===== config.mk =====
export PLATFORM = ihp-sg13g2
export DESIGN_NAME = hasti_timem_bridge
export DESIGN_NICKNAME = d
export VERILOG_FILES = /design/src/rtl/hasti_timem_bridge.sv
export SDC_FILE = /design/constraint.sdc
export NUM_CORES = 1
export LEC_CHECK = 0
export ABC_AREA = 1
export BUFFER_PORTS_ARGS = -buffer_cell sg13g2_buf_4
export CORE_MARGIN = 18
export CORE_UTILIZATION = 29
export DETAILED_ROUTE_END_ITERATION = 8
export MAX_ROUTING_LAYER = Metal4
export PLACE_DENSITY = 0.62
export REMOVE_ABC_BUFFERS = 1
export SLEW_MARGIN = 20
export SYNTH_ARGS = -nofsm -noshare
export SYNTH_HDL_FRONTEND = slang
export SYNTH_SLANG_ARGS = --single-unit

===== constraint.sdc =====
create_clock -name clk -period 1 [get_ports clk]
set_input_delay 0.05 -clock clk [delete_from_list [all_inputs] [get_ports clk]]
set_output_delay 0.05 -clock clk [all_outputs]
set_load 0.02 [all_outputs]

===== src/rtl/hasti_timem_bridge.sv =====
// HASTI (AHB-lite) slave bridging the core data bus onto the single-port TIM.
// Optional address/alignment checking with a two-cycle ERROR response: HASTI_TIMEM_RANGE_CHECK_EN.
module hasti_timem_bridge #(
    parameter int unsigned MEM_BYTES_LOG2 = 14,
    parameter logic [31:0] BASE_ADDR      = 32'h0000_0000
) (
    input  logic        clk,
    input  logic        reset,
    input  logic [31:0] haddr,
    input  logic        hwrite,
    input  logic [2:0]  hsize,
    input  logic [1:0]  htrans,
    input  logic [31:0] hwdata,
    output logic [31:0] hrdata,
    output logic        hready,
    output logic        hresp,
    output logic [31:0] mem_addr,
    output logic        mem_read,
    output logic        mem_write,
    output logic [2:0]  mem_size,
    output logic [31:0] mem_wdata,
    input  logic [31:0] mem_rdata
);

`ifdef HASTI_TIMEM_RANGE_CHECK_EN
    typedef enum logic [2:0] {S_IDLE, S_WR, S_RD, S_RD_STALL, S_ERR1, S_ERR2} state_e;
`else
    typedef enum logic [2:0] {S_IDLE, S_WR, S_RD, S_RD_STALL} state_e;
`endif

    state_e      state_q, state_d;
    logic [31:0] addr_q, addr_d;
    logic [2:0]  size_q, size_d;
    logic        ready_int;
    logic        acc;
    logic        bad;
    logic        unused_bits;

`ifdef HASTI_TIMEM_RANGE_CHECK_EN
    assign ready_int = (state_q != S_RD_STALL) && (state_q != S_ERR1);
`else
    assign ready_int = (state_q != S_RD_STALL);
`endif
    assign acc = ready_int & htrans[1];

`ifdef HASTI_TIMEM_RANGE_CHECK_EN
    always_comb begin
        bad = (haddr[31:MEM_BYTES_LOG2] != BASE_ADDR[31:MEM_BYTES_LOG2]);
        if (hsize == 3'd1 && haddr[0])
            bad = 1'b1;
        if (hsize == 3'd2 && haddr[1:0] != 2'b00)
            bad = 1'b1;
    end
    assign unused_bits = htrans[0];
`else
    assign bad         = 1'b0;
    assign unused_bits = ^{htrans[0], BASE_ADDR, 32'(MEM_BYTES_LOG2)};
`endif

    always_ff @(posedge clk or posedge reset) begin
        if (reset) begin
            state_q <= S_IDLE;
            addr_q  <= '0;
            size_q  <= '0;
        end else begin
            state_q <= state_d;
            addr_q  <= addr_d;
            size_q  <= size_d;
        end
    end

    // A read accepted while the write data phase owns the port is deferred one cycle.
    always_comb begin
        state_d = S_IDLE;
        addr_d  = addr_q;
        size_d  = size_q;
        if (acc && !bad) begin
            if (hwrite) begin
                state_d = S_WR;
                addr_d  = haddr;
                size_d  = hsize;
            end else if (state_q == S_WR) begin
                state_d = S_RD_STALL;
                addr_d  = haddr;
                size_d  = hsize;
            end else begin
                state_d = S_RD;
            end
        end
        if (state_q == S_RD_STALL)
            state_d = S_RD;
`ifdef HASTI_TIMEM_RANGE_CHECK_EN
        if (acc && bad)
            state_d = S_ERR1;
        if (state_q == S_ERR1)
            state_d = S_ERR2;
`endif
    end

    always_comb begin
        hready    = ready_int;
        hresp     = 1'b0;
        hrdata    = '0;
        mem_read  = 1'b0;
        mem_write = 1'b0;
        mem_addr  = '0;
        mem_size  = '0;
        mem_wdata = '0;
        case (state_q)
            S_WR: begin
                mem_write = 1'b1;
                mem_addr  = addr_q;
                mem_size  = size_q;
                mem_wdata = hwdata;
            end
            S_RD: hrdata = mem_rdata;
            S_RD_STALL: begin
                mem_read = 1'b1;
                mem_addr = addr_q;
                mem_size = size_q;
            end
`ifdef HASTI_TIMEM_RANGE_CHECK_EN
            S_ERR1, S_ERR2: hresp = 1'b1;
`endif
            default: ;
        endcase
        if (acc && !bad && !hwrite && state_q != S_WR) begin
            mem_read = 1'b1;
            mem_addr = haddr;
            mem_size = hsize;
        end
    end

endmodule


==> impl_results.md, run 1 <==
- Combinational share of power: 0.317
- Seq/Total Area, Yosys: 0.419
- Arrival time worst endpoint: 1.07 ns
- Vias per cell: 4.74
- Worst Max-Slew Pin Slew: roughly 0.18 ns
- Final-report setup violation count: between 100 and 150
- Distinct cells, synth: 12
- Status: finished, violations left
- 1st-iter DRT viols: between 100 and 150
- Pre-CTS setup slack: -0.00546 ns
- Post-DP HPWL: approximately 13 mm
- Post-Synthesis Mean Instance Area: 12.2 um2
- Area contributors post-synth: dfrbpq_1, nand2_1, nor2b_1
- Hold Path Class: in2reg
- Die height: 158 um
- CP Launch Type: flop
- Critical-path cell list: inv_4 -> nand3_1 -> buf_8 -> buf_16 -> o21ai_1 -> buf_4
- Via Count: 2,985
- Slowest stage cell on the critical path: dfrbpq_2
- Antenna Cells: 0
- Std-Cell Rows: 32
- Final Cycle Share: 1.12
- Crit path largest cell delay: roughly 0.21 ns
- Top cell type's share of synthesized area: 0.419
- CTS Buf Count: 9
- Worst path bufs/invs: 4
- Tapcell count: 0
- Worst-case vdd ir drop: 0.00797 V
- Placeable core area: 14,700 um2
- Net count, final: 733
- Power Dens Cells: between 500 and 600 nW/um2
- PnR worst setup slack: -0.118 ns
- First-pass GRT wire length: 21.8 mm
- Crit path max fanout: 8
- Max Cap Viol: 0
- Clk_skew: 0.00433 ns
- Sw Ratio: 0.232
- Count leader, synth: nand2_1
- CTS tree: done
- Detailed-route DRC error count: 0
- Crit path capture type: output pin
- Synth area leader: dfrbpq_1
- Max-fanout violation count: 0
- Violated checks: negative setup slack
- Initial antenna violation count: 0
- Required time worst endpoint: about 0.95 ns
- Synth-to-layout area growth: 94.4%
- Routed length per instance: 24.1 um
- Grt total ovfl: 0
- Post-synth top flop: dfrbpq_1
- RD Place Congestion: 0.647
- Initial core utilization: 0.294
- Top delay family on crit path: buffers and inverters
- Setup TNS: -5.10 ns
- Sink Count: 37
- Fin util: 0.572
- Mapped cell area: 4320 um2
- Share of layout cells above drive strength 1: 0.411
- Net Sw Power: between 0.001 and 0.0015 W
- H-tree Lvls: 3
- Sequential Power Share: 0.530
- Filler cells: 824
- Unrepaired setup endpoints after global routing: yes
- Port bufs: 204
- Final hold violations: 0
- Die W: 158 um
- Clk Latency, worst-skew pair: between 0.2 and 0.25 ns
- Clock Path Buffers: 2
- Largest net degree at the start of global routing: 9
- Warnings from Yosys: 1
- Drt first pass iters: 4
- I/O pin count: 207
- Fmax: 894 MHz
- Clk pwr share: 0.152
- Cell Int Power: 0.00340 W
- Max-slew headroom: 0.927
- Post-layout min period: 1.12 ns
- Critical path class: reg2out
- Fin. max-slew vios: 0
- Synthesized netlist cell count: 353
- Synth top cells by count: nand2_1, nor2b_1, inv_1
- Post-synthesis sequential element count: 37
- DRT antenna net count: 0
- Total Routing Usage GR: 0.108
- Die footprint: 25,000 um2
- Clock Root Buffer: buf_4
- Routed WL: approximately 15 mm
- Pleak: 478 nW
- Number of global-route vias before repair: 3,110
- Clock slew at the register clock pins of the worst setup and hold paths: 0.04 ns
## final timing paths
kind                            slack, ns              startpoint  cells after the start                endpoint
worst max-delay path                -0.12    state_q[0]$_DFF_PP0_                      6             mem_addr[3]
worst min-delay path                0.008               haddr[25]                      3  addr_q[25]$_DFFE_PP0P_
worst max register to register      -0.02    state_q[0]$_DFF_PP0_                      8  addr_q[27]$_DFFE_PP0P_
worst min register to register       0.29  addr_q[15]$_DFFE_PP0P_                      2  addr_q[15]$_DFFE_PP0P_
max in group asynchronous            0.54                   reset                      4  addr_q[26]$_DFFE_PP0P_
min in group asynchronous            0.16                   reset                      2  addr_q[29]$_DFFE_PP0P_
## area by class of cell
cell class	count	area, um2	share of cell area
timing repair buffer	291	4140	0.493
inverter	41	230	0.0274
clock inverter	3	16.3	0.00194
sequential	37	1810	0.216
multi-input combinational	248	2060	0.245
clock buffer	9	131	0.0155
tie	1	7.26	0.000864
## cell families after synthesis
family,synth area share
buffers and inverters,0.104
AO/OA/AOI/OAI,0.0789
AND/OR/NAND/NOR,0.396
flip-flops,0.419
other,0.00168
## placed cells by master (no fill, tap or decap)
cell type / Yosys / layout
buf_4: 5 / 220
nand2_1: 110 / 108
nor2b_1: 64 / 64
inv_1: 41 / 42
nand3_1: 36 / 36
o21ai_1: 36 / 36
dfrbpq_1: 37 / 36
dlygate4sd3_1: 0 / 27
buf_2: 1 / 21
buf_1: 20 / 20
buf_8: 0 / 11
nand2_2: 0 / 2
a21oi_2: 1 / 1
inv_4: 0 / 1
nor2_1: 1 / 1
inv_2: 0 / 1
tielo: 1 / 1
buf_16: 0 / 1
dfrbpq_2: 0 / 1
## sequential cells by signal (all words and copies together) (netlist names)
signal / count
addr_q: 32
size_q: 3
state_q: 2
## metal layers
metal / vias up / wire [um] / global-route usage
Metal1: 1657 / - / -
Metal2: 1303 / 6560 / 0.167
Metal3: 25 / 8500 / 0.147
Metal4: 0 / 113 / 0
Metal5: - / 0 / -
## power groups by stage
| stage | Clock, W | Sequential (W) | Combinational [W] |
|---|---|---|---|
| 2_1_floorplan | 0 | 0.00236 | 0.000522 |
| 3_3_place_gp | 0 | 0.00237 | 0.00126 |
| 3_5_place_dp | 0 | 0.00237 | 0.00127 |
| 4_1_cts | 0.000692 | 0.00235 | 0.00136 |
| 5_1_grt | 0.000757 | 0.00236 | 0.00153 |
| 6_report | 0.000674 | 0.00235 | 0.00141 |
## stage by stage
step	area (um2)	power, W	cells	hold WS [ns]
global route	8400	0.00465	630	0.000704
floorplan	4100	0.00288	327	0.132
detailed placement	7500	0.00364	580	0.215
finish	8400	0.00443	630	0.00821
CTS	8150	0.00440	620	0.000126
global placement	7500	0.00362	580	0.210
## worst reg2reg max path, delay by kind of cell (launching register included)
| kind | cells | stage delay (ns) |
|---|---|---|
| AND/OR/NAND/NOR | 4 | 0.39 |
| buffers and inverters | 4 | 0.31 |
| flip-flops | 1 | 0.21 |
## what timing repair did
action,4_1_cts,5_1_grt
endpoints found under the setup margin,117,134
endpoints found under the hold margin,22,5
pin swaps,7,8
hold buffers,22,5
cloned,0,0
setup buffers,6,6
gates resized for setup,24,23
No activity file was read; power rests on OpenSTA's default activity.
==> inputs of run 2 (changes only) <==
Settings changed: SKIP_LAST_GASP set to 1.
==> run 2 against run 1 <==
  * The flow still finishes with violations (negative setup slack)
  * Design area about the same
  * Clock skew about the same
  * Count of clock-buffer cells in the layout unchanged
  * Die area unchanged
  * Sequential power about the same
  * Clock power about the same
  * Sequential share of layout area about the same
  * Critical path depth unchanged
  * Register-to-register slack about the same
  * Global-route usage unchanged
  * Final cell count unchanged
  * First-iteration DRC count down 1.8%
  * Critical path type unchanged
  * Highest routed layer unchanged
==> impl_results.md, run 2 (synthesis results as in run 1) <==
- Status: finished, violations left
- Violated checks: negative setup slack
- First-pass GRT wire length: 21.8 mm (unchanged)
- Die height: 158 um (unchanged)
- Crit path capture type: output pin
- CP Launch Type: flop
- Critical path class: reg2out
- Worst-case vdd ir drop: 0.00797 V (about the same)
- Reg with most FFs: addr_q
- Final Cycle Share: 1.12 (about the same)
- DRT antenna net count: 0 (unchanged)
- Clk Latency, worst-skew pair: 0.22 ns (about the same)
- Detailed-route DRC error count: 0 (unchanged)
- Tapcell count: 0 (unchanged)
- Arrival time worst endpoint: 1.07 ns (about the same)
- Share of layout cells above drive strength 1: 0.410 (-0.00159)
- CTS tree: done
- Unrepaired setup endpoints after global routing: yes
- Fin. max-slew vios: 0 (unchanged)
- Commonest cells after routing, fill and taps aside: buf_4, nand2_1, nor2b_1, inv_1
- Max-fanout violation count: 0 (unchanged)
- Worst r2r src: state_q[0]$_DFF_PP0_
- Net count, final: 733 (unchanged)
- Drt first pass iters: 4 (unchanged)
- Hold path startpoint: haddr[25]
- Hold Slack: 0.00826 ns (+0.0000505 ns)
- Initial core utilization: 0.294 (unchanged)
- CTS Buf Count: 9 (unchanged)
- Number of global-route vias before repair: 3,110 (unchanged)
- Sink Count: 37 (unchanged)
- Regs by FF count: addr_q x32, size_q x3, state_q x2
- RD Place Congestion: 0.647 (unchanged)
- Final hold violations: 0 (unchanged)
- Power Dens Cells: 527 nW/um2 (about the same)
- Pleak: 477 nW (about the same)
- Initial antenna violation count: 0 (unchanged)
- Max-slew headroom: 0.927 (about the same)
- Post-layout min period: 1.12 ns (-0.0000510 ns)
- PnR worst setup slack: -0.118 ns (+0.0000510 ns)
- Hold Path Class: in2reg
- Via Count: 2,985 (unchanged)
- Clock Root Buffer: buf_4
- Die W: 158 um (unchanged)
- Required time worst endpoint: 0.95 ns (about the same)
- Vias per cell: 4.74 (unchanged)
- Fin util: 0.572 (about the same)
- Total Routing Usage GR: 0.108 (unchanged)
- 1st-iter DRT viols: 107 (-1.8%)
- Commonest non-fill, non-tap cell in the layout: buf_4
- Final-report setup violation count: 101 (-0.98%)
- Antenna Cells: 0 (unchanged)
- Max reg flops: 32 (unchanged)
- Max Cap Viol: 0 (unchanged)
- Routed length per instance: 24.1 um (about the same)
- I/O pin count: 207 (unchanged)
- Fmax: 894 MHz (about the same)
- Launch point of the worst path: state_q[0]$_DFF_PP0_
- Routed WL: 15.2 mm (about the same)
- Std-Cell Rows: 32 (unchanged)
- Grt total ovfl: 0 (unchanged)
- Synth-to-layout area growth: 94.3% (about the same)
- Crit path max fanout: 8 (unchanged)
- Worst Max-Slew Pin Slew: 0.184 ns (-0.0000541 ns)
- H-tree Lvls: 3 (unchanged)
- Clock Path Buffers: 2 (unchanged)
- Clock slew at the register clock pins of the worst setup and hold paths: 0.04 ns (about the same)
- Port bufs: 204 (unchanged)
- Die footprint: 25,000 um2 (unchanged)
- Clk_skew: 0.00433 ns (-0.0000000300 ns)
- Largest net degree at the start of global routing: 9 (unchanged)
- Placeable core area: 14,700 um2 (unchanged)
- Post-DP HPWL: 13.0 mm (unchanged)
[run 2: changes by cell type in the layout (fill, tap and decap cells not counted)]
| cell | delta |
|---|---|
| buf_1 | +1 |
| buf_2 | -1 |
[run 2: final cells by class]
class,count,area (um2)
Fill cell,825,6290
Timing Repair Buffer,291,4140
Multi-Input combinational cell,248,2060
Sequential cell,37,1810
Inverter,41,230
Clock buffer,9,131
Clock inverter,3,16.3
Tie cell,1,7.26
[run 2: path summary, 6_finish.rpt]
path	to	slack, ns	cells after the start
worst max register to register	addr_q[27]$_DFFE_PP0P_	-0.02	8
worst min-delay path	addr_q[25]$_DFFE_PP0P_	0.008	3
worst min register to register	addr_q[15]$_DFFE_PP0P_	0.29	2
max in group asynchronous	addr_q[26]$_DFFE_PP0P_	0.54	4
min in group asynchronous	addr_q[29]$_DFFE_PP0P_	0.16	2
worst max-delay path	mem_addr[3]	-0.12	6
[run 2: per-stage QoR]
step / setup TNS (ns) / cells / power (W) / setup slack (ns) / cell area [um2]
3_3_place_gp: 0 / 580 / 0.00362 / 0.0371 / 7500
4_1_cts: -5.71 / 620 / 0.00440 / -0.109 / 8150
3_5_place_dp: -0.00684 / 580 / 0.00364 / -0.00546 / 7500
5_1_grt: -17.48 / 630 / 0.00465 / -0.215 / 8400
6_report: -5.11 / 630 / 0.00443 / -0.118 / 8400
2_1_floorplan: -88.92 / 327 / 0.00288 / -0.937 / 4100
[run 2: timing repair]
item,CTS,global route
hold endpoints to repair,22,5
hold buffers,22,5
gates resized for setup,24,22
pin swaps,7,8
setup endpoints to repair,117,134
setup buffers,6,6
[run 2: where the power goes]
part	internal (W)	switching, W
sequential	0.00227	0.0000745
clock	0.000338	0.000335
combinational	0.000786	0.000620
total	0.00340	0.00103
[run 2: metal layers]
metal / GRT usage / routed length [um] / vias up
Metal1: - / - / 1657
Metal2: 0.167 / 6560 / 1303
Metal3: 0.147 / 8500 / 25
Metal4: 0 / 113 / 0
Metal5: - / 0 / -
[run 2: worst max-delay path: stages (launching register included)]
cell,delay (ns)
dfrbpq_2,0.21
inv_4,0.04
nand3_1,0.12
buf_8,0.13
buf_16,0.08
o21ai_1,0.12
buf_4,0.15
==> inputs of run 3 (changes only) <==
Settings changed: GPL_TIMING_DRIVEN set to 0.
==> run 3 against run 2 <==
  * The flow still finishes with violations (negative setup slack)
  * Global-route usage is 3.0 points higher
  * Design area increased by 24%
  * Register-to-register slack worse by 0.21 ns
  * First-iteration DRC count grew 50%
  * Final cell count is 4.9% higher
  * Clock skew barely moved
==> impl_results.md, run 3 (synthesis results as in run 1) <==
- Status: finished, violations left
- Violated checks: negative setup slack
- Max-slew headroom: 0.902 (-0.0249)
- Placed cells: 576 (-0.69%)
- Net count, final: 764 (+4.2%)
- Sequential Power Share: 0.463 (-0.067)
- Slowest stage cell on the critical path: dfrbpq_2
- Final Cycle Share: 1.23 (+0.114)
- Crit path max fanout: 7 (-1)
- Post-DP HPWL: 13.6 mm (+5.1%)
- Worst Max-Slew Pin Slew: 0.246 ns (+0.0625 ns)
- Hold Path Class: in2reg
- Die W: 158 um (unchanged)
- Critical path class: reg2out
- CTS Buf Count: 9 (unchanged)
- First-pass GRT wire length: 27.4 mm (+25%)
- Initial antenna violation count: 0 (unchanged)
- Port bufs: 204 (unchanged)
- CP Launch Type: flop
- Std-Cell Rows: 32 (unchanged)
- Die height: 158 um (unchanged)
- Net Sw Power: 0.00126 W (+22%)
- I/O pin count: 207 (unchanged)
- Placeable core area: 14,700 um2 (unchanged)
- Largest net degree at the start of global routing: 9 (unchanged)
- Grt total ovfl: 0 (unchanged)
- Hold path startpoint: haddr[20]
- Cell Int Power: 0.00386 W (+13%)
- Number of global-route vias before repair: 3,470 (+12%)
- Unrepaired setup endpoints after global routing: yes
- RD Place Congestion: 0.637 (-1.5%)
- Sw Ratio: 0.246 (+0.0139)
- Commonest non-fill, non-tap cell in the layout: buf_4
- Worst path bufs/invs: 8 (+4)
- Clk Latency, worst-skew pair: 0.23 ns (about the same)
- Max-fanout violation count: 0 (unchanged)
- Clock Root Buffer: buf_4
- Antenna Cells: 0 (unchanged)
- Power Dens Cells: 491 nW/um2 (-6.9%)
- Final-report setup violation count: 138 (+37%)
- Clock slew at the register clock pins of the worst setup and hold paths: 0.04 ns (about the same)
- Total Routing Usage GR: 0.138 (+0.0301)
- Crit path capture type: output pin
- Setup TNS: -24.79 ns (-19.67 ns)
- Pleak: 428 nW (-10%)
- Share of layout cells above drive strength 1: 0.573 (+0.164)
- Combinational share of power: 0.401 (+0.084)
- Reg with most FFs: addr_q
- Max reg flops: 32 (unchanged)
- Vias per cell: 4.94 (+4.2%)
- Fin. max-slew vios: 0 (unchanged)
- 1st-iter DRT viols: 160 (+50%)
- Commonest cells after routing, fill and taps aside: buf_4, buf_8, nand2_1, nor2b_2, inv_1
- Hold Slack: 0.00665 ns (-0.00161 ns)
- Post-layout min period: 1.23 ns (+0.114 ns)
- CTS tree: done
- Regs by FF count: addr_q x32, size_q x3, state_q x2
- Worst-case vdd ir drop: 0.0118 V (+48%)
- Crit path largest cell delay: 0.20 ns (about the same)
- Required time worst endpoint: 0.95 ns (about the same)
- Routed WL: 20.3 mm (+34%)
- Non-Filler Instances: 661 (+4.9%)
- Clk_skew: 0.00458 ns (+0.000246 ns)
- Launch point of the worst path: state_q[0]$_DFF_PP0_
- PnR worst setup slack: -0.232 ns (-0.114 ns)
- Routed length per instance: 30.7 um (+28%)
- Final hold violations: 0 (unchanged)
- Drt first pass iters: 4 (unchanged)
- Sink Count: 37 (unchanged)
- Power consumption: 0.00512 W (+16%)
- Detailed-route DRC error count: 0 (unchanged)
- Synth-to-layout area growth: 141%
- Top delay family on crit path: buffers and inverters
- Clock Path Buffers: 2 (unchanged)
- Max Cap Viol: 0 (unchanged)
- Critical-path cell list: buf_8 -> buf_16 -> inv_8 -> buf_2 -> nand2_2 -> buf_8 -> buf_16 -> buf_1 -> nor2b_1 -> buf_4
- Via Count: 3,264 (+9.3%)
- Fmax: 812 MHz (-9.2%)
- Initial core utilization: 0.294 (unchanged)
- Tapcell count: 0 (unchanged)
- Clk pwr share: 0.137 (-0.015)
- DRT antenna net count: 0 (unchanged)
- H-tree Lvls: 3 (unchanged)
- Worst reg2reg setup slack: -0.23 ns (-0.21 ns)
- Die footprint: 25,000 um2 (unchanged)
- Worst r2r src: state_q[0]$_DFF_PP0_
- Arrival time worst endpoint: 1.18 ns (+0.11 ns)
==> run 3: changes by cell type in the layout (fill, tap and decap cells not counted), moves of 3 or more <==
cell           previous run  this run
nand2_1                 108        73
nor2b_2                   0        62
nor2b_1                  64         2
nand2_2                   2        37
buf_8                    11        89
buf_4                   220       156
dlygate4sd3_1            27        30
buf_2                    20        12
buf_16                    1        17
buf_1                    21        27
==> run 3: metal layers <==
layer   wire length, um  share of wire  track usage  vias up
Metal1                -              -            -     1722
Metal2            10100           0.50        0.238     1509
Metal3            10100           0.50        0.169       33
Metal4               92         0.0045            0        0
Metal5                0              0            -        -
==> run 3: layout make-up <==
type / count / area, um2
clock inverters: 3 / 16.3
fillers: 620 / 4260
repair buffers: 322 / 5800
inverters: 41 / 243
clock buffers: 9 / 131
flip-flops and latches: 37 / 1810
tie cells: 1 / 7.26
multi-input cells: 248 / 2420
==> run 3: what timing repair did <==
item | 4_1_cts | 5_1_grt
pin swaps | 6 | 3
hold buffers | 28 | 2
resized for setup | 234 | 77
endpoints found under the hold margin | 28 | 2
setup buffers | 53 | 9
setup endpoints to repair | 138 | 138
==> run 3: path summary, 6_finish.rpt <==
check                                    endpoint  depth (start not counted)
max                                     hrdata[9]                         10
min                        addr_q[20]$_DFFE_PP0P_                          3
max reg2reg                addr_q[28]$_DFFE_PP0P_                         12
min reg2reg                addr_q[23]$_DFFE_PP0P_                          2
max in group asynchronous  addr_q[23]$_DFFE_PP0P_                          5
min in group asynchronous    state_q[0]$_DFF_PP0_                          3
==> run 3: through the flow <==
step | utilization | area [um2] | setup WS, ns
3_5_place_dp | 0.503 | 7380 | -0.955
4_1_cts | 0.671 | 9860 | -0.224
3_3_place_gp | 0.480 | 7060 | -1.99
5_1_grt | 0.710 | 10400 | -0.288
6_report | 0.710 | 10400 | -0.232
2_1_floorplan | - | 4100 | -0.937
==> run 3: worst min-delay path: stages <==
cell     delay (ns)
buf_4          0.06
nand3_1        0.05
nand2_2        0.05
==> run 3: power groups by stage <==
stage               combinational [W]  clock (W)  sequential [W]
finish                        0.00205   0.000700         0.00237
CTS                           0.00184   0.000706         0.00236
floorplan                    0.000522          0         0.00236
global placement              0.00118          0         0.00238
global route                  0.00217   0.000771         0.00238
detailed placement            0.00126          0         0.00236
